## src/rtl/fetch_unit.sv

```systemverilog
// rtl/fetch_unit.sv - instruction fetch front end with a 2-entry tagged queue, redirect and halt detection.
// Optional FETCH_STATS_EN builds the saturating fetch/stall counters.
module fetch_unit #(
  parameter logic [31:0] RESET_PC  = 32'd0,
  parameter logic [31:0] ADDR_LAST = 32'd255,
  parameter logic [15:0] HALT_WORD = 16'hFFFF
) (
  input  logic        clk,
  input  logic        rst,
  output logic [31:0] o_pc,
  input  logic [15:0] i_inst,
  input  logic        i_redirect,
  input  logic [31:0] i_target,
  output logic        o_valid,
  input  logic        i_ready,
  output logic [15:0] o_inst,
  output logic [31:0] o_inst_pc,
  output logic        o_halted,
  output logic [15:0] o_fetch_count,
  output logic [15:0] o_stall_count
);

  typedef enum logic [1:0] {WARMUP, RUN, HALT} state_t;

  state_t      state;
  logic [1:0]  count;
  logic [15:0] q1_inst;
  logic [31:0] q1_pc;

  logic pop, accept, halt_hit, push;

  always_comb begin
    pop      = (count != 2'd0) && i_ready;
    accept   = (state == RUN) && !i_redirect && ((count < 2'd2) || pop);
    halt_hit = accept && (i_inst == HALT_WORD);
    push     = accept && !halt_hit;
  end

  assign o_valid = (count != 2'd0);

  always_ff @(posedge clk or posedge rst) begin
    if (rst) begin
      state     <= WARMUP;
      o_pc      <= RESET_PC;
      count     <= 2'd0;
      o_inst    <= 16'd0;
      o_inst_pc <= 32'd0;
      q1_inst   <= 16'd0;
      q1_pc     <= 32'd0;
      o_halted  <= 1'b0;
    end else begin
      case (state)
        WARMUP: state <= RUN;
        default: begin
          if (i_redirect) begin
            // Flush keeps the head registers so o_inst/o_inst_pc hold while empty.
            count    <= 2'd0;
            o_pc     <= i_target;
            o_halted <= 1'b0;
            state    <= RUN;
          end else begin
            case ({push, pop})
              2'b10: begin
                if (count == 2'd0) begin
                  o_inst    <= i_inst;
                  o_inst_pc <= o_pc;
                  count     <= 2'd1;
                end else begin
                  q1_inst <= i_inst;
                  q1_pc   <= o_pc;
                  count   <= 2'd2;
                end
              end
              2'b01: begin
                if (count == 2'd2) begin
                  o_inst    <= q1_inst;
                  o_inst_pc <= q1_pc;
                end
                count <= count - 2'd1;
              end
              2'b11: begin
                if (count == 2'd1) begin
                  o_inst    <= i_inst;
                  o_inst_pc <= o_pc;
                end else begin
                  o_inst    <= q1_inst;
                  o_inst_pc <= q1_pc;
                  q1_inst   <= i_inst;
                  q1_pc     <= o_pc;
                end
              end
              default: ;
            endcase

            if (halt_hit) begin
              state    <= HALT;
              o_halted <= 1'b1;
            end else if (push) begin
              // Targets beyond the last address still deliver one word before halting.
              if (o_pc >= ADDR_LAST) begin
                state    <= HALT;
                o_halted <= 1'b1;
              end else begin
                o_pc <= o_pc + 32'd1;
              end
            end
          end
        end
      endcase
    end
  end

`ifdef FETCH_STATS_EN
  logic        stall;
  logic [15:0] fetch_cnt, stall_cnt;

  assign stall = (state == RUN) && !i_redirect && !accept;

  always_ff @(posedge clk or posedge rst) begin
    if (rst) begin
      fetch_cnt <= 16'd0;
      stall_cnt <= 16'd0;
    end else begin
      if (push && fetch_cnt != 16'hFFFF) fetch_cnt <= fetch_cnt + 16'd1;
      if (stall && stall_cnt != 16'hFFFF) stall_cnt <= stall_cnt + 16'd1;
    end
  end

  assign o_fetch_count = fetch_cnt;
  assign o_stall_count = stall_cnt;
`else
  assign o_fetch_count = 16'd0;
  assign o_stall_count = 16'd0;
`endif

endmodule

```

## config.mk

```make
export PLATFORM = asap7
export DESIGN_NAME = fetch_unit
export DESIGN_NICKNAME = d
export VERILOG_FILES = /design/src/rtl/fetch_unit.sv
export SDC_FILE = /design/constraint.sdc
export NUM_CORES = 1
export LEC_CHECK = 0
export ABC_AREA = 1
export BUFFER_PORTS_ARGS = -buffer_cell BUFx2_ASAP7_75t_R
export CAP_MARGIN = 10
export CORE_ASPECT_RATIO = 0.5
export CORE_MARGIN = 1
export CORE_UTILIZATION = 52
export CORNER = TC
export CTS_CLUSTER_SIZE = 16
export DETAILED_ROUTE_END_ITERATION = 12
export PLACE_DENSITY_LB_ADDON = 0.15
export RECOVER_POWER = 25
export SKIP_CTS_REPAIR_TIMING = 1
export SYNTH_ARGS = -nofsm -noshare
export SYNTH_HDL_FRONTEND = slang
export SYNTH_SLANG_ARGS = --single-unit
export TNS_END_PERCENT = 100
```

## constraint.sdc

```tcl
# times in ps, capacitances in fF
create_clock -name clk -period 410 [get_ports clk]
set_clock_uncertainty 20 [all_clocks]
set_input_delay 20.5 -clock clk [delete_from_list [all_inputs] [get_ports clk]]
set_output_delay 20.5 -clock clk [all_outputs]
set_load 2 [all_outputs]
```

# --- Word-level counts from Yosys, hierarchy flattened ---
# Index checks and enable logic that the tools add are counted.
op_classes:
  n_addsub: 2
  mul: 0
  div_mod_pow: 0
  order_cmp: 2
  eq_ne: 13
  shift: 0
  muxes: 30
  n_bitwise: 2
  n_reduce_logical: 25
op_table:
  columns: ["cell", "count"]
  rows:
  - ["$mux 32", 9]
  - ["$pmux 32 s3", 1]
  - ["$mux 16", 5]
  - ["$pmux 32 s2", 1]
  - ["$pmux 16 s3", 1]
  - ["$add 32x1->32 const B", 1]
  - ["$ge 32x8->1 const B", 1]
  - ["$pmux 16 s2", 1]
  - ["$eq 16x16->1 const B", 1]
  - ["$mux 2", 7]
  - ["$ne 2x2->1 const B", 6]
  - ["$reduce_bool 3->1", 4]
  - ["$reduce_and 5->1", 2]
  - ["$reduce_bool 4->1", 2]
  - ["$eq 2x1->1 const B", 3]
  - ["$eq 2x2->1 const B", 3]
  - ["$reduce_bool 2->1", 3]
  - ["$logic_and 1x1->1", 5]
  - ["$logic_not 2->1", 2]
  - ["$mux 1", 4]
  - ["$pmux 2 s2", 1]
  - ["$reduce_and 2->1", 2]
  - ["$reduce_and 4->1", 1]
  - ["$reduce_and 3->1", 1]
  - ["5 further kinds", 7]
totals:
  reg_bits: 133
  latch_bits: 0
  ramBits: 0
  rom_bits: 0
  input_bits: 52
  out_inout_bits: 114
  word_cells: 82
  mem_count: 0

# --- Depth between registers and ports, before layout ---
depth:
  ltp_word: 11
  ltp_mapped: 11
  mapped_depth_nobuf: 9

# --- Least setup slack after synthesis ---
# No wires, ideal clock.
synth_path:
  path_type: "register -> register"
  start: "register o_pc[3]"
  end: "register o_pc[2]"
  arrival_time_ps: 304.8
  slack_ps: 56.6
  stages_incl_launch_ff: 11
  cell_sequence: "DFFASRHQNx1 NOR2x1 NAND2x2 NOR2x2 NOR2x2 NAND2x1 OAI21x1 NAND2x2 INVx4 BUFx6f OAI21x1"
synth_between:
  elab_chain_cells: 3
synth_lines:
  columns: ["item", "line", "rtl"]
  rows:
  - ["from (decl)", "10", "output logic [31:0] o_pc,"]
  - ["from (signal assigned)", "58", "o_pc <= i_target;"]
  - ["from (signal assigned)", "104", "o_pc <= o_pc + 32'd1;"]
  - ["$ge 32x8->1", "100", "if (o_pc >= ADDR_LAST) begin"]
  - ["$ne 2x2->1 (no source line)", null, null]
  - ["$reduce_and 4->1 (no source line)", null, null]
# No other way between the ends.
# A chain may end at the register's enable or synchronous reset.

# --- Worst setup path after layout ---
layout_path:
  start: "register state[0]"
  end: "register o_pc[17]"
layout_between:
  elab_chain_cells: 8
layout_lines:
  columns: ["item", "line", "rtl"]
  rows:
  - ["from (decl)", "25", "state_t state;"]
  - ["from (signal assigned)", "43", "state <= WARMUP;"]
  - ["from (signal assigned)", "53", "WARMUP: state <= RUN;"]
  - ["from (signal assigned)", "60", "state <= RUN;"]
  - ["$eq 2x1->1", "34", "accept = (state == RUN) && !i_redirect && ((count < 2'd2) || pop);"]
  - ["$logic_and 1x1->1 (2 in a row)", "34", null]
  - ["$logic_and 1x1->1", "35", "halt_hit = accept && (i_inst == HALT_WORD);"]
  - ["$logic_not 1->1", "36", "push = accept && !halt_hit;"]
  - ["$logic_and 1x1->1", "36", null]
  - ["$reduce_bool 2->1 (no source line)", null, null]
  - ["$reduce_and 4->1 (no source line) *", null, null]
# Mark *: on every way between the ends. The rest lies on a longest branch, timed or not.

==> impl_metrics.ini <==
[clock_network]
cts_tree = done
clock_sink_count = 133
clk_latency_ps = 79
cts.path.max_buffers = 2
path_clk_slew_ps = 12
cts_inserted_buffers = 17
cts_root_buf = BUFx8
cts_max_level = 4

[synthesis]
synth_ff_type = DFFASRHQNx1
ys_seq_elements = 133
ys_seq_area_share_pct = 38.7
syn_inst = 984
syn_area_um2 = 130
syn_area_per_cell_um2 = 0.132
ys_types = 27
yosysWarnings = 1
synth_async_sr_flop_share_pct = 100

[floorplanning]
die_area_um2 = 322
core-area_um2 = 247
start_util_pct = 52.7
fp-row-count = 41
die_y_um = 13.2
dieWidth_um = 24.4
ioPinCount = 166

[setup_path]
reg2reg_depth = 9
endpoint = o_pc[17]
end_kind = flip-flop
cp_max_fo = 21
critPathLaunch = state[0]
rrSetupSlack_ps = 18
critPathLaunchType = flip-flop
timing.rr.end = o_pc[17]
worstReg2RegStart = state[0]
crit_arrival_ps = 430
crit_type = reg -> reg
cp.required_ps = 448

[sta]
setup_tns_ps = 0
hold_violations = 0
fmax_ghz = 2.55
final-max-slew-violation-count = 38
finalSetupViolations = 0
worstMarginPinSlew_ps = 355
slew_headroom_pct = -10.8
min_period_ps = 392
rsz0062_at_grt = false
fin_crit_sh_pct = 95.7

[pwr]
power_frac_comb_pct = 45.5
ir_drop_uv = 5380
p_switching_w = 0.000905
swShare_pct = 39.0
power.share.clock_pct = 22.7
p_seq_share_pct = 31.8
power_w = 0.00232
p_leak_nw = 115
internal-power_w = 0.00142
power.density_nw_per_um2 = 14100

[min_path]
hold_path_class = in -> reg

[finish]
drive_gt1_share_pct = 31.5
utilization_pct = 66.6
final_cell_mix = BUFx2, AOI21x1, NAND2x1, DFFASRHQNx1, TIEHIx1
layout_commonest_cell = BUFx2
syn_to_final_growth_pct = 26.2
fill_cells = 1301
diodes = 0
fin_nets = 1448
final_area_um2 = 164

[drt]
wl_m3_um = 1430
wl_m2_um = 1120
dr.max_layer_used = M5
first_pass_iters = 3
drc = 0
wl_m4_um = 387
ant_nets = 0
drt-total-wl_um = 3050
vias = 10200
wl_per_cell_um = 2.05
drt-vias-per-instance = 6.87
drt_first_iter_violations = 175

[placement]
placed_cell_area_um2 = 145
dp_hpwl_um = 2060
port_buffers = 133
place.gp.congestion = 0.540

[status]
status = complete, but fails checks
violations = slew limit

[grt]
grtUsageTotal_pct = 11.3
overflow = 0
grt_pass1_wl_um = 4570
grt_max_degree = 66
grt_pass1_vias = 8751

[run]
maxCapViolCount = 0
cells by family after synthesis:
logic type	count (synthesis)	synth area share, %
AOI/OAI and AO/OA	312	27.5
xor gates and xnor gates	11	1.35
buffers and inverters	209	9.43
DFF	133	38.7
other	2	0.0672
and+or+nand+nor	317	22.9
synthesized netlist by cell type (2+ instances only):
master / number / area share (%)
AND4x1: 2 / 0.16
NAND2x2: 3 / 0.34
AOI211x1: 16 / 2.1
INVx1: 111 / 3.7
AOI21x1: 162 / 15
OAI21x1: 59 / 5.3
DFFASRHQNx1: 133 / 39
NOR2x2: 3 / 0.34
OR4x1: 2 / 0.16
NAND3x1: 17 / 2.1
BUFx2: 85 / 4.8
AND2x2: 16 / 1.1
NOR3x1: 6 / 0.74
BUFx3: 10 / 0.67
XOR2x2: 11 / 1.4
NAND2x1: 150 / 10
AND3x1: 5 / 0.34
AO21x1: 26 / 1.7
NOR2x1: 111 / 7.5
OA21x2: 49 / 3.8
state kept, by name, indices dropped and copies added (netlist names):
signal,flops
o_inst_pc,32
o_pc,32
q1_pc,32
o_inst,16
q1_inst,16
count,2
state,2
o_halted,1
cell type report:
type / count / area (µm²) / share of cell area, %
clock buffers: 29 / 7.09 / 4.31
tie cells: 165 / 7.22 / 4.39
well taps: 82 / 2.39 / 1.45
multi-input cells: 640 / 67.4 / 41.0
inverters: 112 / 4.97 / 3.02
clock inverters: 1 / 0.0729 / 0.0444
repair buffers: 327 / 24.8 / 15.1
flip-flops and latches: 133 / 50.4 / 30.7
power groups by stage:
stage / clock [W] / combinational, W / sequential [W]
floorplan: 0 / 0.000811 / 0.000732
CTS: 0.000530 / 0.00100 / 0.000738
global route: 0.000546 / 0.00111 / 0.000748
finish: 0.000526 / 0.00106 / 0.000739
global placement: 0 / 0.000987 / 0.000742
detailed placement: 0 / 0.000997 / 0.000745
per-layer routing:
metal  vias to the layer above  global-route usage [%]
M7                           -                       0
M6                           0                       0
M5                           0                    3.08
M4                         134                    4.34
M3                         712                    21.6
M2                        5613                    26.9
M1                        3774                       -
through the flow:
stage	setup WS, ps	hold WS (ps)	cells
global placement	44.3	25.5	1295
finish	17.7	0.347	1489
CTS	35.8	-59.7	1325
floorplan	10.9	6.89	1147
detailed placement	39.1	25.8	1295
global route	9.85	0.637	1489
critical path, cell delays in order, from the launching register on:
cell,delay (ps)
DFFASRHQNx1,67
INVx1,17
NAND2x1,13
NOR3x1,27
OAI21x1,47
OAI21x1,44
BUFx3,61
AOI21x1,23
AOI21x1,17
BUFx2,21
how the worst min path moves through the flow:
stage | from | to | slack [ps] | cells past startpoint
after floorplan | i_target[16] | o_pc[16] | 7 | 2
after global placement | i_target[16] | o_pc[16] | 25 | 3
after detailed placement | i_target[16] | o_pc[16] | 26 | 3
after CTS | i_target[16] | o_pc[16] | -60 | 3
after global routing | i_target[4] | o_pc[4] | 0.6 | 6
final | i_ready | count[1] | 0.3 | 7
Power figures use the tool's default switching activity.
